Note: the PDK is modified. The flow below ran on IHP SG13G2 with a modified .lib file, in which the cells' delays, pin capacitances and power were randomly rescaled. The results are therefore not those of the original IHP SG13G2. The other PDK files (.lef, .gds, wire RC) are unchanged.

`src/rtl/valid_array_pkg.sv`:
```
// Shared types and helpers for the valid_array storage block.
package valid_array_pkg;

  typedef enum logic {
    IDLE  = 1'b0,
    SWEEP = 1'b1
  } sweep_state_t;

  localparam int unsigned PARITY_MAX_W = 64;

  // Even-parity bit: XOR of all bits, so word plus parity holds an even number of ones.
  function automatic logic even_parity(input logic [PARITY_MAX_W-1:0] word);
    return ^word;
  endfunction

endpackage

```
`src/rtl/flush_sweeper.sv`:
```
// Flush sequencer: walks every entry index once, clearing one valid bit per cycle.
module flush_sweeper
  import valid_array_pkg::*;
#(
  parameter  int unsigned DEPTH = 16,
  localparam int unsigned IDX_W = $clog2(DEPTH)
) (
  input  logic             clk,
  input  logic             rst,
  input  logic             flush,
  output logic             busy,
  output logic             done,
  output logic             clear_en,
  output logic [IDX_W-1:0] clear_idx
);

  sweep_state_t     state_q, state_d;
  logic [IDX_W-1:0] cnt_q, cnt_d;
  logic             last;

  assign last = (cnt_q == IDX_W'(DEPTH - 1));

  always_ff @(posedge clk or posedge rst) begin
    if (rst) begin
      state_q <= IDLE;
      cnt_q   <= '0;
    end else begin
      state_q <= state_d;
      cnt_q   <= cnt_d;
    end
  end

  always_comb begin
    state_d = state_q;
    cnt_d   = cnt_q;
    case (state_q)
      IDLE: begin
        if (flush) begin
          state_d = SWEEP;
          cnt_d   = '0;
        end
      end
      SWEEP: begin
        // DEPTH is a power of two, so the increment wraps to 0 on the last entry.
        cnt_d = cnt_q + IDX_W'(1);
        if (last) state_d = IDLE;
      end
      default: state_d = IDLE;
    endcase
  end

  always_comb begin
    busy      = 1'b0;
    done      = 1'b0;
    clear_en  = 1'b0;
    clear_idx = cnt_q;
    if (state_q == SWEEP) begin
      busy     = 1'b1;
      clear_en = 1'b1;
      done     = last;
    end
  end

endmodule

```
`src/rtl/valid_array.sv`:
```
// Parametrised register array with per-entry valid, masked writes, invalidate and flush sweep.
// Optional per-entry even parity when VALID_ARRAY_PARITY_EN is defined.
module valid_array
  import valid_array_pkg::*;
#(
  parameter  int unsigned WIDTH = 1,
  parameter  int unsigned DEPTH = 16,
  localparam int unsigned IDX_W = $clog2(DEPTH)
) (
  input  logic             clk,
  input  logic             rst,
  input  logic             load,
  input  logic [IDX_W-1:0] windex,
  input  logic [WIDTH-1:0] datain,
  input  logic [WIDTH-1:0] wmask,
  input  logic             inval,
  input  logic             flush,
  input  logic [IDX_W-1:0] rindex,
  output logic [WIDTH-1:0] dataout,
  output logic             valid_out,
  output logic             busy,
  output logic             done,
  output logic             parity_err
);

  logic [DEPTH-1:0][WIDTH-1:0] data_q, data_d;
  logic [DEPTH-1:0]            valid_q, valid_d;
  logic                        clear_en;
  logic [IDX_W-1:0]            clear_idx;
  logic                        load_acc, inval_acc, hit;
  logic [WIDTH-1:0]            merged;

  flush_sweeper #(.DEPTH(DEPTH)) u_sweeper (
    .clk       (clk),
    .rst       (rst),
    .flush     (flush),
    .busy      (busy),
    .done      (done),
    .clear_en  (clear_en),
    .clear_idx (clear_idx)
  );

  // Writes are dropped while sweeping and in the cycle a flush is accepted.
  assign load_acc  = load & ~busy & ~flush;
  assign inval_acc = inval & ~load & ~busy & ~flush;
  assign hit       = (windex == rindex);
  assign merged    = (data_q[windex] & ~wmask) | (datain & wmask);

  always_comb begin
    data_d  = data_q;
    valid_d = valid_q;
    if (clear_en) valid_d[clear_idx] = 1'b0;
    if (load_acc) begin
      data_d[windex]  = merged;
      valid_d[windex] = 1'b1;
    end else if (inval_acc) begin
      valid_d[windex] = 1'b0;
    end
  end

  always_ff @(posedge clk or posedge rst) begin
    if (rst) begin
      data_q  <= '0;
      valid_q <= '0;
    end else begin
      data_q  <= data_d;
      valid_q <= valid_d;
    end
  end

  // Zero-latency read with write-through of the same-cycle load or invalidate.
  always_comb begin
    dataout   = data_q[rindex];
    valid_out = valid_q[rindex];
    if (load_acc && hit) begin
      dataout   = merged;
      valid_out = 1'b1;
    end else if (inval_acc && hit) begin
      valid_out = 1'b0;
    end
  end

`ifdef VALID_ARRAY_PARITY_EN
  logic [DEPTH-1:0] par_q, par_d;

  always_comb begin
    par_d = par_q;
    if (load_acc) par_d[windex] = even_parity(PARITY_MAX_W'(merged));
  end

  always_ff @(posedge clk or posedge rst) begin
    if (rst) par_q <= '0;
    else     par_q <= par_d;
  end

  assign parity_err = valid_out & ~(load_acc & hit) &
                      (even_parity(PARITY_MAX_W'(dataout)) != par_q[rindex]);
`else
  assign parity_err = 1'b0;
`endif

endmodule

```
`config.mk`:
```
export PLATFORM = ihp-sg13g2
export DESIGN_NAME = valid_array
export DESIGN_NICKNAME = d
export VERILOG_FILES = /design/src/rtl/valid_array_pkg.sv /design/src/rtl/flush_sweeper.sv /design/src/rtl/valid_array.sv
export SDC_FILE = /design/constraint.sdc
export NUM_CORES = 1
export LEC_CHECK = 0
export ABC_AREA = 1
export CORE_ASPECT_RATIO = 0.6
export CORE_MARGIN = 20
export CORE_UTILIZATION = 35
export DETAILED_ROUTE_END_ITERATION = 16
export DONT_BUFFER_PORTS = 1
export LIB_FILES = /design/modified/sg13g2_stdcell_typ_1p20V_25C.lib
export PLACE_DENSITY = 0.48
export SLEW_MARGIN = 25
export SYNTH_ARGS = -nofsm -noshare
export SYNTH_HDL_FRONTEND = slang
export SYNTH_HIERARCHICAL = 1
export SYNTH_SLANG_ARGS = --single-unit
export TNS_END_PERCENT = 100
```
`constraint.sdc`:
```
create_clock -name clk -period 1.8 [get_ports clk]
set_clock_uncertainty 0.05 [all_clocks]
set_input_delay 0.09 -clock clk [delete_from_list [all_inputs] [get_ports clk]]
set_output_delay 0.09 -clock clk [all_outputs]
set_load 0.01 [all_outputs]
```
`ihp-sg13g2_excerpts/config.mk`:
```
# Excerpt of ihp-sg13g2/config.mk
# A value set with ?= is a default, which the design's own settings replace.
export DONT_USE_CELLS += \
sg13g2_lgcp_1 \
sg13g2_sighold \
sg13g2_slgcp_1 \
sg13g2_dfrbp_2
export IO_PLACER_V ?= Metal2
export IO_PLACER_H ?= Metal3
export MIN_ROUTING_LAYER    ?= Metal2
export MAX_ROUTING_LAYER    ?= Metal5
```
`ihp-sg13g2_excerpts/tech.lef`:
```
# Excerpt of ihp-sg13g2/lef/sg13g2_tech.lef
LAYER Metal2
  TYPE ROUTING ;
  DIRECTION VERTICAL ;
  PITCH 0.48 ;
  WIDTH 0.20 ;
END Metal2
LAYER Metal3
  TYPE ROUTING ;
  DIRECTION HORIZONTAL ;
  PITCH 0.42 ;
  WIDTH 0.20 ;
END Metal3
LAYER Metal4
  TYPE ROUTING ;
  DIRECTION VERTICAL ;
  PITCH 0.48 ;
  WIDTH 0.20 ;
END Metal4
LAYER Metal5
  TYPE ROUTING ;
  DIRECTION HORIZONTAL ;
  PITCH 0.42 ;
  WIDTH 0.20 ;
END Metal5
# Excerpt of ihp-sg13g2/lef/sg13g2_stdcell.lef
SITE CoreSite
  CLASS CORE ;
  SIZE 0.48 BY 3.78 ;
END CoreSite
```
`ihp-sg13g2_excerpts/setRC.tcl`:
```
# Excerpt of ihp-sg13g2/setRC.tcl
# Resistance in kohm and capacitance in pF, per um of wire. Final timing uses extracted values instead.
set_layer_rc -layer Metal2 -resistance 2.53519E-03 -capacitance 1.69121E-04
set_layer_rc -layer Metal3 -resistance 1.54329E-03 -capacitance 1.82832E-04
set_layer_rc -layer Metal4 -resistance 6.31424E-04 -capacitance 1.66454E-04
set_layer_rc -layer Metal5 -resistance 6.84051E-04 -capacitance 8.57431E-05
set_wire_rc -signal -resistance 2.07259E-03 -capacitance 1.73072E-04
set_wire_rc -clock -resistance 2.48603E-03 -capacitance 1.44812E-04
```
`ihp-sg13g2_excerpts/modified/cells.lib`:
```
/* Modified .lib (not the original IHP SG13G2 values) */
/* Excerpt of the modified library that the flow read. Cells: for some kinds of gate, the type with
   the most instances after synthesis of run 1. Some cells of the worst setup path after layout of
   run 1 are included. Some of that path's arcs have their delay table, with only the index points
   near the path's slews and loads. The other tables are samples, cut to their first index points.
   Other cells, attributes and tables are omitted. */
/* /design/modified/sg13g2_stdcell_typ_1p20V_25C.lib (modified) */
library (sg13g2_stdcell_typ_1p20V_25C) {
  delay_model : table_lookup;
  capacitive_load_unit (1,pf);
  leakage_power_unit : "1pW";
  time_unit : "1ns";
  voltage_unit : "1V";
  input_threshold_pct_fall : 50;
  input_threshold_pct_rise : 50;
  nom_voltage : 1.2;
  output_threshold_pct_fall : 50;
  output_threshold_pct_rise : 50;
  slew_lower_threshold_pct_fall : 20;
  slew_lower_threshold_pct_rise : 20;
  slew_upper_threshold_pct_fall : 80;
  slew_upper_threshold_pct_rise : 80;
  power_lut_template (POWER_7x7ds1) {
    variable_1 : input_transition_time;
    variable_2 : total_output_net_capacitance;
  }
  lu_table_template (TIMING_DELAY_7x7ds1) {
    variable_1 : input_net_transition;
    variable_2 : total_output_net_capacitance;
  }
  power_lut_template (passive_POWER_7x1ds1) {
    variable_1 : input_transition_time;
  }
  cell (sg13g2_a21oi_1) {
    area : 9.072;
    cell_leakage_power : 136.228;
    pin (Y) {
      direction : "output";
      function : "!((A1*A2)+B1)";
      timing () {
        related_pin : "A1";
        timing_sense : negative_unate;
        timing_type : combinational;
        cell_rise (TIMING_DELAY_7x7ds1) {
          index_1 ("0.0186, 0.0966");
          index_2 ("0.001, 0.0234");
          values ( \
            "0.0647361, 0.24661", \
            "0.100254, 0.291404" \
          );
        }
      }
    }
    pin (A1) {
      direction : "input";
      capacitance : 0.00434004;
      rise_capacitance : 0.00429972;
      fall_capacitance : 0.00438036;
    }
    pin (A2) {
      direction : "input";
      capacitance : 0.00439127;
      rise_capacitance : 0.00445798;
      fall_capacitance : 0.00432455;
    }
    pin (B1) {
      direction : "input";
      capacitance : 0.00414474;
      rise_capacitance : 0.00424627;
      fall_capacitance : 0.00404322;
    }
  }
  cell (sg13g2_and3_1) {
    area : 12.7008;
    cell_leakage_power : 139.329;
    pin (X) {
      direction : "output";
      function : "(A*B*C)";
      timing () {
        related_pin : "A";
        timing_sense : positive_unate;
        timing_type : combinational;
        cell_rise (TIMING_DELAY_7x7ds1) {
          index_1 ("0.0186, 0.0966, 0.174");
          index_2 ("0.001, 0.0234, 0.039");
          values ( \
            "0.111476, 0.20523, 0.259744", \
            "0.150908, 0.245294, 0.300166", \
            "0.179613, 0.275902, 0.330801" \
          );
        }
      }
    }
    pin (A) {
      direction : "input";
      capacitance : 0.00291608;
      rise_capacitance : 0.00290789;
      fall_capacitance : 0.00292425;
    }
    pin (B) {
      direction : "input";
      capacitance : 0.00289157;
      rise_capacitance : 0.00294001;
      fall_capacitance : 0.00284313;
    }
    pin (C) {
      direction : "input";
      capacitance : 0.00290085;
      rise_capacitance : 0.0029631;
      fall_capacitance : 0.0028386;
    }
  }
  cell (sg13g2_buf_1) {
    area : 7.2576;
    cell_leakage_power : 98.1821;
    pin (X) {
      direction : "output";
      function : "A";
    }
    pin (A) {
      direction : "input";
      capacitance : 0.00289714;
      rise_capacitance : 0.00293469;
      fall_capacitance : 0.00285958;
    }
  }
  cell (sg13g2_buf_8) {
    area : 23.5872;
    pin (X) {
      direction : "output";
      function : "A";
      timing () {
        related_pin : "A";
        timing_sense : positive_unate;
        timing_type : combinational;
        cell_fall (TIMING_DELAY_7x7ds1) {
          index_1 ("0.0966, 0.174, 0.3294");
          index_2 ("0.001, 0.1872");
          values ( \
            "0.181358, 0.302181", \
            "0.226136, 0.350876", \
            "0.29082, 0.424407" \
          );
        }
      }
    }
    pin (A) {
      direction : "input";
      capacitance : 0.0109642;
      rise_capacitance : 0.0111473;
      fall_capacitance : 0.0107811;
    }
  }
  cell (sg13g2_dfrbpq_1) {
    area : 48.9888;
    cell_leakage_power : 770.879;
    pin (Q) {
      direction : "output";
      function : "IQ";
    }
    pin (CLK) {
      direction : "input";
      capacitance : 0.00409913;
      rise_capacitance : 0.00439464;
      fall_capacitance : 0.00375436;
      internal_power () {
        rise_power (passive_POWER_7x1ds1) {
          index_1 ("0.0186, 0.0966");
          values ( \
            "0.0150236, 0.0144983" \
          );
        }
      }
    }
    pin (D) {
      direction : "input";
      capacitance : 0.00210104;
      rise_capacitance : 0.0020861;
      fall_capacitance : 0.00211599;
    }
    pin (RESET_B) {
      direction : "input";
      capacitance : 0.00752826;
      rise_capacitance : 0.00754295;
      fall_capacitance : 0.007516;
    }
    ff (IQ,IQN) {
      clear : "RESET_B'";
      clocked_on : "CLK";
      next_state : "D";
    }
  }
  cell (sg13g2_dfrbpq_2) {
    area : 50.8032;
    pin (Q) {
      direction : "output";
      function : "IQ";
      timing () {
        related_pin : "CLK";
        timing_sense : non_unate;
        timing_type : rising_edge;
        cell_fall (TIMING_DELAY_7x7ds1) {
          index_1 ("0.0186, 0.0966");
          index_2 ("0.001, 0.0468, 0.078");
          values ( \
            "0.193483, 0.265836, 0.306504", \
            "0.237073, 0.309342, 0.350054" \
          );
        }
      }
    }
    pin (CLK) {
      direction : "input";
      capacitance : 0.00411301;
      rise_capacitance : 0.00440902;
      fall_capacitance : 0.00376765;
    }
    pin (D) {
      direction : "input";
      capacitance : 0.00210645;
      rise_capacitance : 0.00209173;
      fall_capacitance : 0.0021212;
    }
    pin (RESET_B) {
      direction : "input";
      capacitance : 0.00759347;
      rise_capacitance : 0.0076088;
      fall_capacitance : 0.00758069;
    }
    ff (IQ,IQN) {
      clear : "RESET_B'";
      clocked_on : "CLK";
      next_state : "D";
    }
  }
  cell (sg13g2_inv_1) {
    area : 5.4432;
    cell_leakage_power : 82.5342;
    pin (Y) {
      direction : "output";
      function : "!(A)";
      internal_power () {
        related_pin : "A";
        rise_power (POWER_7x7ds1) {
          index_1 ("0.0186, 0.0966");
          index_2 ("0.001, 0.0234, 0.039");
          values ( \
            "0.00122988, 0.00158155, 0.00157671", \
            "0.00122952, 0.00138579, 0.00144788" \
          );
        }
      }
    }
    pin (A) {
      direction : "input";
      capacitance : 0.00295347;
      rise_capacitance : 0.00300678;
      fall_capacitance : 0.00290018;
    }
  }
  cell (sg13g2_inv_2) {
    area : 7.2576;
    pin (Y) {
      direction : "output";
      function : "!(A)";
      timing () {
        related_pin : "A";
        timing_sense : negative_unate;
        timing_type : combinational;
        cell_rise (TIMING_DELAY_7x7ds1) {
          index_1 ("0.0186, 0.0966");
          index_2 ("0.001, 0.0468");
          values ( \
            "0.0293262, 0.138255", \
            "0.0552081, 0.207814" \
          );
        }
      }
    }
    pin (A) {
      direction : "input";
      capacitance : 0.00584513;
      rise_capacitance : 0.00594969;
      fall_capacitance : 0.00574055;
    }
  }
  cell (sg13g2_nand2_1) {
    area : 7.2576;
    cell_leakage_power : 123.493;
    pin (Y) {
      direction : "output";
      function : "!(A*B)";
      internal_power () {
        related_pin : "B";
        rise_power (POWER_7x7ds1) {
          index_1 ("0.0186, 0.0966");
          index_2 ("0.001, 0.0234");
          values ( \
            "0.00268541, 0.00288852", \
            "0.0024754, 0.00270112" \
          );
        }
      }
    }
    pin (A) {
      direction : "input";
      capacitance : 0.0031168;
      rise_capacitance : 0.00316185;
      fall_capacitance : 0.00307176;
    }
    pin (B) {
      direction : "input";
      capacitance : 0.00321637;
      rise_capacitance : 0.00334371;
      fall_capacitance : 0.00308902;
    }
  }
  cell (sg13g2_nand2_2) {
    area : 10.8864;
    pin (Y) {
      direction : "output";
      function : "!(A*B)";
      timing () {
        related_pin : "B";
        timing_sense : negative_unate;
        timing_type : combinational;
        cell_rise (TIMING_DELAY_7x7ds1) {
          index_1 ("0.0966, 0.174");
          index_2 ("0.001, 0.0468");
          values ( \
            "0.0575518, 0.157535", \
            "0.0722153, 0.198294" \
          );
        }
        cell_fall (TIMING_DELAY_7x7ds1) {
          index_1 ("0.0186, 0.0966, 0.174");
          index_2 ("0.001, 0.0468");
          values ( \
            "0.039577, 0.157158", \
            "0.0676795, 0.200781", \
            "0.083457, 0.23801" \
          );
        }
      }
    }
    pin (A) {
      direction : "input";
      capacitance : 0.00603895;
      rise_capacitance : 0.00613896;
      fall_capacitance : 0.00593895;
    }
    pin (B) {
      direction : "input";
      capacitance : 0.00617018;
      rise_capacitance : 0.00642849;
      fall_capacitance : 0.00591187;
    }
  }
  cell (sg13g2_nand3_1) {
    area : 9.072;
    pin (Y) {
      direction : "output";
      function : "!(A*B*C)";
      timing () {
        related_pin : "A";
        timing_sense : negative_unate;
        timing_type : combinational;
        cell_fall (TIMING_DELAY_7x7ds1) {
          index_1 ("0.0186, 0.0966, 0.174");
          index_2 ("0.0234, 0.039, 0.0648");
          values ( \
            "0.212687, 0.322501, 0.503757", \
            "0.256156, 0.366595, 0.548283", \
            "0.297748, 0.410373, 0.592401" \
          );
        }
      }
    }
    pin (A) {
      direction : "input";
      capacitance : 0.00311015;
      rise_capacitance : 0.003149;
      fall_capacitance : 0.0030713;
    }
    pin (B) {
      direction : "input";
      capacitance : 0.00325025;
      rise_capacitance : 0.0033641;
      fall_capacitance : 0.0031364;
    }
    pin (C) {
      direction : "input";
      capacitance : 0.0032175;
      rise_capacitance : 0.00334827;
      fall_capacitance : 0.00308674;
    }
  }
  cell (sg13g2_nor3_1) {
    area : 9.072;
    cell_leakage_power : 75.1164;
    pin (Y) {
      direction : "output";
      function : "!(A+B+C)";
      timing () {
        related_pin : "A";
        timing_sense : negative_unate;
        timing_type : combinational;
        cell_rise (TIMING_DELAY_7x7ds1) {
          index_1 ("0.0186, 0.0966");
          index_2 ("0.001, 0.0234, 0.039");
          values ( \
            "0.122059, 0.438207, 0.655306", \
            "0.162721, 0.481745, 0.699524" \
          );
        }
      }
    }
    pin (A) {
      direction : "input";
      capacitance : 0.00418526;
      rise_capacitance : 0.00412848;
      fall_capacitance : 0.00424203;
    }
    pin (B) {
      direction : "input";
      capacitance : 0.00420094;
      rise_capacitance : 0.00418758;
      fall_capacitance : 0.00421431;
    }
    pin (C) {
      direction : "input";
      capacitance : 0.00402928;
      rise_capacitance : 0.00413689;
      fall_capacitance : 0.00392166;
    }
  }
  cell (sg13g2_tielo) {
    area : 7.2576;
    cell_leakage_power : 65.9467;
    pin (L_LO) {
      direction : "output";
      function : "0";
    }
  }
  cell (sg13g2_xnor2_1) {
    area : 14.5152;
    cell_leakage_power : 296.046;
    pin (Y) {
      direction : "output";
      function : "!(A^B)";
      timing () {
        related_pin : "A";
        timing_sense : non_unate;
        timing_type : combinational;
        cell_rise (TIMING_DELAY_7x7ds1) {
          index_1 ("0.0186, 0.0966, 0.174");
          index_2 ("0.001, 0.0234, 0.039");
          values ( \
            "0.0902975, 0.309449, 0.458736", \
            "0.136017, 0.362848, 0.512739", \
            "0.164418, 0.408969, 0.560155" \
          );
        }
      }
    }
    pin (A) {
      direction : "input";
      capacitance : 0.0069148;
      rise_capacitance : 0.00695563;
      fall_capacitance : 0.00687398;
    }
    pin (B) {
      direction : "input";
      capacitance : 0.00625862;
      rise_capacitance : 0.00628482;
      fall_capacitance : 0.00623242;
    }
  }
}
```
(results with the modified .lib)
-- Word level (Yosys, flattened, before mapping)
Index checks and enable logic that the tools add are counted.
- add/subtract/negate cells: 1
- $lt $le $gt $ge: 5
- eq/ne operators: 3
- mux-type cells: 24
- bitwise operators: 18
- reductions and logical operators: 4
- operator list (kind ; count):
    2-to-1 mux 16 bit ; 3
    AND 16 bit ; 2
    inverter 16 bit ; 2
    bitwise mux 16 bit ; 1
    bitwise OR 16 bit ; 1
    less-than comparator 4 x 5 -> 1 bit (second input constant) ; 3
    binary-select mux 1 bit (select 4 bit) ; 3
    2-to-1 mux 1 bit ; 12
    demux 1 bit (select 4 bit) ; 2
    greater-or-equal comparator 4 x 1 -> 1 bit (second input constant) ; 2
    case mux 4 bit (2 select lines) ; 1
    AND 1 bit ; 7
    inverter 1 bit ; 5
    adder 4 x 1 -> 4 bit (second input constant) ; 1
    equality test 4 bit ; 1
    equality test 4 bit (second input constant) ; 1
    logical AND 1 bit ; 4
    2-to-1 mux 4 bit ; 1
    inequality test 2 bit (second input constant) ; 1
    case mux 1 bit (2 select lines) ; 1
    bitwise OR 1 bit ; 1
- register bits after elaboration: 37
- bits of input ports: 15
- output and inout bits: 5
- logic and storage cells: 74

-- Depth between registers and ports, before layout
Gate-level depths: netlist of run 1.
- depth in word-level cells: 10
- gate-level depth with buffers: 13
- depth with buffers taken out: 11

-- Modules after synthesis
The synthesis of run 1 kept the hierarchy.
- by module, submodules not included (module ; instances ; cells each ; area an instance (µm²) ; seq. area each (µm²)):
    valid_array ; 1 ; 351 ; 4220.3 ; 1567.6
    flush_sweeper ; 1 ; 35 ; 477.2 ; 244.9

-- Worst setup path after synthesis of run 1
Ideal clock, no wire load.
- path kind: register to register
- start: register u_sweeper.state_q
- end: register data_q[9] in the netlist's numbering
- library setup time: 144 ps
- data arrival time: 1420 ps
- required time: 1606 ps
- path slack: 186 ps
- stages on the path, launching flop included: 9
- buffers on the path: 2
- period minus slack after synthesis: 1614 ps
- cell sequence: dfrbpq_1 inv_1 nand3_1 buf_2 buf_4 nor3_1 inv_1 nand2_1 nand2_1
- word-level cells in the longest chain between the ends: 4
- RTL lines (element ; line ; text):
    start, declared ; flush_sweeper.sv:17 ; sweep_state_t state_q, state_d;
    start signal, assigned ; flush_sweeper.sv:28 ; state_q <= state_d;
    2-to-1 mux 1 bit ; flush_sweeper.sv:57 ; if (state_q == SWEEP) begin
    inverter 1 bit ; valid_array.sv:44 ; assign load_acc = load & ~busy & ~flush;
    AND 1 bit (2 in series) ; valid_array.sv:44 ;
    end signal, assigned ; valid_array.sv:66 ; data_q <= data_d;
    end, declared ; valid_array.sv:26 ; logic [DEPTH-1:0][WIDTH-1:0] data_q, data_d;
No other way between the ends.
A chain may end at the register's enable or synchronous reset.

-- Final worst setup path of run 1
- start: register u_sweeper.state_q
- end: output dataout
- word-level cells in the longest chain between the ends: 6
- RTL lines (element ; line ; text):
    2-to-1 mux 1 bit ; flush_sweeper.sv:57 ;
    inverter 1 bit ; valid_array.sv:44 ;
    AND 1 bit (2 in series) ; valid_array.sv:44 ;
    logical AND 1 bit ; valid_array.sv:75 ; if (load_acc && hit) begin
    2-to-1 mux 1 bit ; valid_array.sv:75 ;
    end, declared ; valid_array.sv:19 ; output logic [WIDTH-1:0] dataout,
No other way between the ends.

-- Use of the excerpt's cells after synthesis of run 1
- cells by type (cell type ; count ; area (µm²)):
    nand2_1 ; 123 ; 892.7
    nand3_1 ; 109 ; 988.8
    inv_1 ; 49 ; 266.7
    dfrbpq_1 ; 37 ; 1812.6
    nor3_1 ; 16 ; 145.2
    inv_2 ; 9 ; 65.3
    buf_1 ; 7 ; 50.8
    nand2_2 ; 6 ; 65.3
    buf_8 ; 3 ; 70.8
    xnor2_1 ; 3 ; 43.5
    and3_1 ; 1 ; 12.7
    a21oi_1 ; 1 ; 9.1
    tielo ; 1 ; 7.3
    other types (11) ; 21 ; 266.7
    total ; 386 ; 4697.5

-- Cell delays on the worst setup path of the routed design of run 1
Loads are pin plus wire capacitance. Wire resistance can move a delay away from a plain table lookup.
- path kind: register to output
- launch clock arrival: 0.3913 ns
- arcs (cell type ; timing arc ; edge in and out ; wire delay to the input (ns) ; input transition (ns) ; fanout ; output load (pF) ; cell delay (ns) ; output arrival (ns)):
    dfrbpq_2 ; CLK -> Q ; rise -> fall ; 0.0000 ; 0.0640 ; 3 ; 0.0194 ; 0.2477 ; 0.6390
    inv_4 ; A -> Y ; fall -> rise ; 0.0002 ; 0.0491 ; 2 ; 0.0078 ; 0.0460 ; 0.6852
    nand3_1 ; A -> Y ; rise -> fall ; 0.0000 ; 0.0343 ; 3 ; 0.0246 ; 0.2300 ; 0.9152
    buf_8 ; A -> X ; fall -> fall ; 0.0004 ; 0.2583 ; 2 ; 0.0224 ; 0.2761 ; 1.1917
    inv_4 ; A -> Y ; fall -> rise ; 0.0003 ; 0.0616 ; 1 ; 0.0100 ; 0.0536 ; 1.2456
    nand2_2 ; B -> Y ; rise -> fall ; 0.0001 ; 0.0411 ; 3 ; 0.0139 ; 0.0820 ; 1.3277
    inv_2 ; A -> Y ; fall -> rise ; 0.0001 ; 0.0920 ; 1 ; 0.0036 ; 0.0621 ; 1.3900
    nand3_1 ; C -> Y ; rise -> fall ; 0.0000 ; 0.0473 ; 1 ; 0.0066 ; 0.1193 ; 1.5093
    nand2_2 ; B -> Y ; fall -> rise ; 0.0000 ; 0.1043 ; 1 ; 0.0130 ; 0.0859 ; 1.5953
- data arrival time: 1.5954 ns
- required time: 1.6600 ns
- path slack: 0.0646 ns

(results with the modified .lib)
==> results of run 1 <==
[layout make-up]
| type | instances | area, um^2 | area share (%) |
|---|---|---|---|
| sequential | 37 | 1810 | 34.5 |
| inverter | 61 | 379 | 7.21 |
| multi-input combinational | 273 | 2370 | 45.0 |
| timing repair buffer | 43 | 437 | 8.31 |
| clock buffer | 12 | 256 | 4.86 |
| tie | 1 | 7.26 | 0.138 |
[through the flow]
stage	total power, mW	worst slack [ns]
5_1_grt	3.48	-0.0828
2_1_floorplan	2.48	0.0235
3_3_place_gp	2.67	0.0769
3_5_place_dp	2.66	0.0108
6_report	3.34	0.0646
4_1_cts	3.33	-0.0536
[synth_stat cells (all sizes together)]
cell / instances / area share, %
nand4: 1 / 0.23
nand2: 129 / 20
and3: 1 / 0.27
tielo: 1 / 0.15
nand3: 109 / 21
dfrbpq: 37 / 39
nand3b: 1 / 0.27
xnor2: 3 / 0.93
nand2b: 4 / 1.0
nor3: 16 / 3.1
buf: 14 / 4.4
inv: 61 / 7.8
a21oi: 1 / 0.19
xor2: 1 / 0.31
nor2: 7 / 1.4
[metal layers]
layer | share of wire [%] | vias up | wire [um] | track usage [%]
Metal1 | - | 1338 | - | -
Metal2 | 47 | 1159 | 5370 | 14.1
Metal3 | 51 | 35 | 5880 | 12.1
Metal4 | 1.7 | 0 | 196 | 0
Metal5 | 0 | - | 0 | 0
[power breakdown]
group / switching [mW] / total (mW) / internal, mW
Sequential: 0.132 / 2.00 / 1.87
Clock: 0.299 / 0.669 / 0.370
Combinational: 0.407 / 0.671 / 0.264
[critical path: cells and delay by family, from the launching register on]
family                 cells  cell delay [ns]
buffers and inverters      4             0.44
AND/OR/NAND/NOR            4             0.52
flip-flops                 1             0.25
[kinds of logic (layout without fill, tap and decap cells)]
kind of cell / after synthesis / after routing / synth area share [%]
compound gates: 1 / 1 / 0.193
xor+xnor: 4 / 4 / 1.24
buf+inv: 75 / 116 / 12.1
flops: 37 / 37 / 38.6
other cells: 1 / 1 / 0.154
simple gates: 268 / 268 / 47.7
[worst min-delay path by stage]
| stage | from | slack, ns | to |
|---|---|---|---|
| after floorplan | flush | 0.22 | u_sweeper/clear_idx[1] |
| after global placement | flush | 0.24 | u_sweeper/clear_idx[1] |
| after detailed placement | flush | 0.24 | u_sweeper/clear_idx[1] |
| after CTS | windex[2] | 0.002 | valid_q[2] |
| after global routing | windex[2] | 0.02 | valid_q[2] |
| final | windex[2] | 0.006 | valid_q[2] |
[repair_timing]
item | in CTS | in global routing
hold endpoints to repair | 7 | 0
endpoints found under the setup margin | 4 | 33
hold buffers | 3 | 0
pin swaps | 1 | 3
gates resized for setup | 7 | 16
setup buffers | 2 | 2
[state kept, by name, summed over array words and instances (netlist names)]
| signal | cells |
|---|---|
| data_q | 16 |
| valid_q | 16 |
| u_sweeper/clear_idx | 4 |
| u_sweeper/state_q | 1 |
==> key figures, run 1 <==
Run status
  – Outcome: completed

Global route
  – First-pass GRT wire length: 17800 um
  – All-Layer GR Usage: 6.52%
  – Grt ovf: 0
  – Largest net degree at the start of global routing: 15
  – Vias in the first global route: 2713
  – Initial antenna violation count: 0

Worst setup path
  – CP endpoint: dataout
  – CP peak stage delay: 0.28 ns
  – Crit-path cells: inv_4 -> nand3_1 -> buf_8 -> inv_4 -> nand2_2 -> inv_2 -> nand3_1 -> nand2_2
  – Setup crit start kind: flip-flop
  – Critical Path Sink Type: primary output
  – Reg2Reg Setup Slack: 0.11 ns
  – Reg2reg path depth: 8
  – Critical path data arrival time: 1.60 ns
  – Worst r2r dst: data_q[2]
  – Top fanout value on the critical path: 3
  – Startpoint of the worst register-to-register path: u_sweeper/state_q
  – Origin of the worst setup path: u_sweeper/state_q
  – Slowest library cell on the worst path: buf_8
  – Setup CP Type: reg2out
  – WP data required: 1.66 ns

Logic synthesis
  – Synth Instances: 386
  – Synth Net Count: 401
  – Register area share after synthesis: 38.6%
  – Distinct cells, synth: 24
  – Cell Area, Synth: 4700 um^2
  – Synth warn: 4
  – Syn Area/Cell: 12.2 um^2
  – #FFs+latches synth: 37

STA
  – Fin crit share: 96.4%
  – Pins Over Slew Limit: 0
  – Max_slew headroom: 83.7%
  – Fmax: 0.576 GHz
  – Setup TNS: 0 ns
  – Max-fanout violation count: 0
  – Final setup viols: 0
  – Min cycle time layout: 1.74 ns
  – RSZ-0062 raised after global routing: yes
  – Final hold slack: 0.00594 ns
  – Final hold violations: 0
  – Actual slew at the worst max-slew pin: 0.410 ns

Final layout
  – Synth-to-layout area growth: 12.0%
  – Non-Filler Instances: 427
  – Diode count: 0
  – Final Instance Area: 5260 um^2
  – Most common cell after layout, fill and taps aside: nand2_1
  – Layout filler cell count: 845
  – Final Util: 40.5%
  – Commonest cells after routing, fill and taps aside: 121 x nand2_1, 109 x nand3_1, 45 x inv_1
  – Final nets: 441
  – Share of cells above drive strength 1: 14.3%

Die
  – Tap Count: 0
  – Starting density of the core: 36.2%
  – Core area: 13000 um^2
  – Io pins: 20
  – Area of the die: 24600 um^2
  – Die height: 130 um
  – Die Wd: 190 um
  – # rows: 23

Routing
  – Routed WL: 11400 um
  – Initial DRT Pass Iterations: 4
  – Via count of the routed design: 2532
  – DRT iter0 DRCs: 131
  – WL/cell: 26.8 um
  – DRC: 0
  – Vias per inst: 5.93
  – Final ANT Viol Nets: 0

Clock network
  – Clock Path Buffers: 2
  – Cts bufs inserted: 9
  – Clk pin slew, worst setup/hold paths: 0.06 ns
  – Clock latency on the worst-skew pair: 0.39 ns
  – CTS Root Cell: buf_8
  – CTS tree: done
  – Clock sinks: 37
  – # H-tree levels: 3

Hold path
  – Worst Hold Class: in2reg
  – Worst Hold Depth: 4

Place
  – DPL Wire Length: 9060 um
  – Placed Cells: 408
  – Placer Congestion: 0.457
  – Dpl cell area: 4810 um^2
  – PortBufs: 0

Power and ir drop
  – Leakage: 581 nW
  – Maximum vdd drop: 9820 uV
  – Pwr/cell area: 635 nW/um^2

Run
  – Max_cap viols: 0
Power figures use the tool's default switching activity.
==> run 2: changes to the inputs <==
--- a/config.mk
+++ b/config.mk
@@ -11,8 +11,10 @@
 export CORE_UTILIZATION = 35
 export DETAILED_ROUTE_END_ITERATION = 16
 export DONT_BUFFER_PORTS = 1
+export GPL_TIMING_DRIVEN = 0
 export LIB_FILES = /design/modified/sg13g2_stdcell_typ_1p20V_25C.lib
 export PLACE_DENSITY = 0.48
+export SETUP_SLACK_MARGIN = 0.3
 export SLEW_MARGIN = 25
 export SYNTH_ARGS = -nofsm -noshare
 export SYNTH_HDL_FRONTEND = slang
(results with the modified .lib)
==> key figures, run 2 (synthesis results as in run 1) <==
Global route
  – Initial antenna violation count: 0
  – First-pass GRT wire length: 18400 um
  – Grt ovf: 0
  – All-Layer GR Usage: 6.77%
  – Vias in the first global route: 2741
  – Largest net degree at the start of global routing: 9

Hold path
  – Worst Hold Class: in2reg

Worst setup path
  – Critical path data arrival time: 1.76 ns
  – CP dominant cell by count: nand2_2
  – CP peak stage delay: 0.25 ns
  – Crit-path cells: nand3_1 -> nand2_1 -> inv_2 -> nand2_2 -> nand2_2 -> nand2_2 -> inv_2 -> nand3_1 -> buf_8 -> buf_16 -> nand3_1 -> nand2_2
  – Critical Path Sink Type: primary output
  – Setup crit start kind: flip-flop
  – Slowest library cell on the worst path: dfrbpq_2
  – Setup CP Type: reg2out
  – WP data required: 1.66 ns
  – Top fanout value on the critical path: 3

STA
  – Fmax: 0.525 GHz
  – Max-fanout violation count: 0
  – Actual slew at the worst max-slew pin: 0.551 ns
  – Setup TNS: -0.551 ns
  – Pins Over Slew Limit: 0
  – PnR worst setup slack: -0.103 ns
  – Max_slew headroom: 78.0%
  – Final setup viols: 11
  – Fin crit share: 106%
  – RSZ-0062 raised after global routing: yes
  – Min cycle time layout: 1.90 ns
  – Final hold violations: 0

Routing
  – Vias per inst: 5.92
  – Routed WL: 12200 um
  – DRC: 0
  – DRT iter0 DRCs: 123
  – WL/cell: 27.4 um
  – Metal2 WL: 5310 um
  – Via count of the routed design: 2647
  – WL Metal4: 281 um
  – Metal3 WL: 6570 um
  – Final ANT Viol Nets: 0
  – Initial DRT Pass Iterations: 4

Die
  – Io pins: 20
  – Area of the die: 24600 um^2
  – # rows: 23
  – Die height: 130 um
  – Starting density of the core: 36.2%
  – Die Wd: 190 um
  – Tap Count: 0
  – Core area: 13000 um^2

Power and ir drop
  – Leakage: 553 nW
  – Pwr/cell area: 606 nW/um^2
  – Pwr Total: 3.52 mW
  – Maximum vdd drop: 4730 uV

Run status
  – Failing checks: setup timing
  – Outcome: finished with violations

Place
  – Pre-CTS worst setup slack: -0.789 ns
  – Dpl cell area: 4860 um^2
  – PortBufs: 0
  – Placer Congestion: 0.455
  – DPL Wire Length: 9220 um

Clock network
  – Clk pin slew, worst setup/hold paths: 0.07 ns
  – CTS tree: done
  – # H-tree levels: 3
  – Clock latency on the worst-skew pair: 0.39 ns
  – Clock sinks: 37
  – Cts bufs inserted: 9
  – Clock Path Buffers: 2
  – CTS Root Cell: buf_8

Final layout
  – Final nets: 457
  – Commonest cells after routing, fill and taps aside: 110 x nand2_1, 109 x nand3_1, 40 x buf_1
  – Share of cells above drive strength 1: 26.0%
  – Most common cell after layout, fill and taps aside: nand2_1
  – Final Instance Area: 5810 um^2
  – Synth-to-layout area growth: 23.7%
  – Diode count: 0
  – Final Util: 44.8%

Run
  – Max_cap viols: 0
-- run 2: changes by cell type in the layout (fill, tap and decap cells not counted), moves of 3 or more --
cell,before,now
nand2_2,8,19
inv_1,45,31
nor3_1,9,3
buf_16,0,6
dfrbpq_1,36,22
nor3_2,7,13
dfrbpq_2,1,15
buf_1,29,40
inv_2,11,26
nand2_1,121,110
buf_8,14,17
-- run 2: layer usage --
layer / GRT usage, % / part of all wire (%) / vias up
Metal5: 0.155 / 0.65 / -
Metal2: 13.7 / 43 / 1201
Metal4: 0 / 2.3 / 2
Metal1: - / - / 1384
Metal3: 13.2 / 54 / 60
-- run 2: where the power goes --
part	total, mW	internal (mW)	switching, mW
registers	2.03	1.89	0.146
logic	0.787	0.343	0.444
clock network	0.702	0.391	0.310
total	3.52	2.62	0.900
-- run 2: worst max-delay path, delay by kind of cell, from the launching register on --
family,cells,cell delay (ns)
buffers and inverters,4,0.50
AND/OR/NAND/NOR,8,0.65
flip-flops,1,0.25
-- run 2: final timing paths --
check	cells after the start	slack [ns]	from	endpoint
setup reg to reg	14	-0.05	data_q[6]	data_q[13]
min in group asynchronous	1	0.13	rst	u_sweeper/clear_idx[2]
max in group asynchronous	4	0.50	rst	valid_q[14]
hold / removal	4	0.01	windex[2]	valid_q[3]
hold reg to reg	2	0.32	data_q[11]	data_q[11]
setup / recovery	12	-0.10	data_q[6]	dataout
-- run 2: per-stage QoR --
step	std cells	hold slack, ns
after floorplan	386	0.215
after global placement	386	0.232
after detailed placement	403	0.237
after CTS	439	0.00817
after global routing	447	0.0263
final	447	0.0107
-- run 2: area by class of cell --
class	count	area (um^2)
inverters	61	401
repair buffers	45	577
clock buffers	16	285
tie cells	1	7.26
plain buffers	14	252
fillers	824	7170
flip-flops and latches	37	1840
multi-input cells	273	2450
-- run 2: repair_timing --
| item | 4_1_cts | 5_1_grt |
|---|---|---|
| hold buffers | 2 | 0 |
| gates cloned | 0 | 0 |
| setup buffers | 18 | 8 |
| pin swaps | 16 | 10 |
| setup endpoints to repair | 43 | 35 |
| endpoints found under the hold margin | 11 | 0 |
| resized for setup | 63 | 23 |
==> run 3: changes to the inputs <==
==> constraint.sdc (replaced) <==
create_clock -name clk -period 1.6 [get_ports clk]
set_clock_uncertainty 0.05 [all_clocks]
set_input_delay 0.08 -clock clk [delete_from_list [all_inputs] [get_ports clk]]
set_output_delay 0.08 -clock clk [all_outputs]
set_load 0.01 [all_outputs]
(results with the modified .lib)
==> key figures, run 3 (synthesis results as in run 1) <==
Die
  – Io pins: 20
  – # rows: 23
  – Tap Count: 0
  – Area of the die: 24600 um^2
  – Core area: 13000 um^2
  – Starting density of the core: 36.2%
  – Die Wd: 190 um
  – Die height: 130 um

Run status
  – Failing checks: setup timing
  – Outcome: finished with violations

Routing
  – Vias per inst: 5.86
  – Via count of the routed design: 2637
  – Routed WL: 12600 um
  – WL/cell: 27.9 um
  – Initial DRT Pass Iterations: 4
  – Final ANT Viol Nets: 0
  – DRT iter0 DRCs: 147
  – DRC: 0

Final layout
  – Share of cells above drive strength 1: 26.7%
  – Synth-to-layout area growth: 25.1%
  – Diode count: 0
  – Final Instance Area: 5880 um^2
  – Final nets: 460
  – Commonest cells after routing, fill and taps aside: 109 x nand3_1, 109 x nand2_1, 43 x buf_1
  – Non-Filler Instances: 450

Worst setup path
  – WP data required: 1.47 ns
  – Setup crit start kind: flip-flop
  – Reg2reg path depth: 14
  – Worst r2r dst: data_q[3]
  – Reg2Reg Setup Slack: -0.33 ns
  – Startpoint of the worst register-to-register path: data_q[6]
  – Setup CP Type: reg2out
  – Critical path data arrival time: 1.83 ns
  – Critical Path Sink Type: primary output
  – Top fanout value on the critical path: 3

Hold path
  – Worst Hold Class: in2reg
  – Worst Hold Depth: 4
  – Worst Hold End: valid_q[1]
  – Worst Hold Launch: windex[2]

STA
  – Final setup viols: 33
  – Fmax: 0.511 GHz
  – Min cycle time layout: 1.96 ns
  – Max-fanout violation count: 0
  – Final hold violations: 0
  – Actual slew at the worst max-slew pin: 0.543 ns
  – RSZ-0062 raised after global routing: yes
  – Fin crit share: 122%
  – Pins Over Slew Limit: 0
  – Max_slew headroom: 78.3%
  – Final hold slack: 0.0217 ns
  – PnR worst setup slack: -0.359 ns

Clock network
  – CTS Root Cell: buf_8
  – Clk pin slew, worst setup/hold paths: 0.06 ns
  – Clock sinks: 37
  – CTS tree: done
  – Clock Path Buffers: 2
  – Clock latency on the worst-skew pair: 0.39 ns
  – # H-tree levels: 3
  – Cts bufs inserted: 9

Power and ir drop
  – Maximum vdd drop: 5940 uV
  – Leakage: 550 nW
  – Switching pwr: 1.03 mW
  – Combinational Power Share: 23.0%
  – Pwr/cell area: 682 nW/um^2
  – Pwr Total: 4.01 mW
  – Internal power: 2.97 mW
  – Switching share of power: 25.8%
  – Clk pwr share: 19.9%
  – Sequential Power Share: 57.1%

Place
  – Dpl cell area: 4960 um^2
  – Placer Congestion: 0.458
  – PortBufs: 0
  – DPL Wire Length: 9280 um
  – Pre-CTS worst setup slack: -1.00 ns
  – Placed Cells: 403

Global route
  – Vias in the first global route: 2731
  – Largest net degree at the start of global routing: 9
  – First-pass GRT wire length: 18900 um
  – Initial antenna violation count: 0
  – All-Layer GR Usage: 6.99%
  – Grt ovf: 0

Run
  – Max_cap viols: 0
run 3: per-stage QoR:
stage	util [%]	setup TNS (ns)
after floorplan	-	0
after global placement	37.2	-2.66
after detailed placement	38.2	-24.58
after CTS	44.1	-5.37
after global routing	45.3	-10.10
final	45.3	-6.14
run 3: timing repair:
item	CTS	global route
setup buffers	22	7
hold buffers	2	0
pin swaps	15	9
endpoints found under the hold margin	12	0
resized for setup	61	21
endpoints found under the setup margin	47	47
run 3: area by class of cell:
| type | instances | area (um^2) |
|---|---|---|
| Multi-Input combinational cell | 273 | 2460 |
| Fill cell | 818 | 7100 |
| Sequential cell | 37 | 1840 |
| Timing Repair Buffer | 48 | 568 |
| Tie cell | 1 | 7.26 |
| Inverter | 61 | 405 |
| Buffer | 14 | 310 |
| Clock buffer | 16 | 285 |
run 3: routing by layer:
| layer | wire, um | GRT usage (%) |
|---|---|---|
| Metal5 | 17 | 0 |
| Metal4 | 369 | 0.126 |
| Metal3 | 6880 | 14.0 |
| Metal2 | 5300 | 13.7 |
run 3: worst max-delay path, stage by stage, from the launching register on:
cell and delay [ns]:
dfrbpq_2 0.24, nand3_1 0.06, nand2_1 0.11, inv_2 0.08
nand2_2 0.06, nand2_1 0.06, nand2_2 0.09, inv_2 0.05
nand3_1 0.15, buf_8 0.23, buf_16 0.15, nand3_1 0.06
nand2_2 0.10
run 3: how the worst max path moves through the flow:
stage                 end  slack (ns)              start  cells after the start
6_report          dataout       -0.36          data_q[6]                     12
2_1_floorplan  data_q[10]        0.10  u_sweeper/state_q                      8
5_1_grt           dataout       -0.50          data_q[7]                     12
3_5_place_dp    data_q[1]       -1.00          windex[1]                     13
3_3_place_gp    data_q[8]       -0.23          windex[1]                      7
4_1_cts           dataout       -0.34         data_q[10]                     12
run 3: power groups by stage:
stage / registers (mW) / clock network [mW] / logic [mW]
floorplan: 2.26 / 0 / 0.565
finish: 2.29 / 0.799 / 0.921
global placement: 2.33 / 0 / 0.691
CTS: 2.29 / 0.814 / 0.854
global route: 2.31 / 0.846 / 1.02
detailed placement: 2.31 / 0 / 0.726
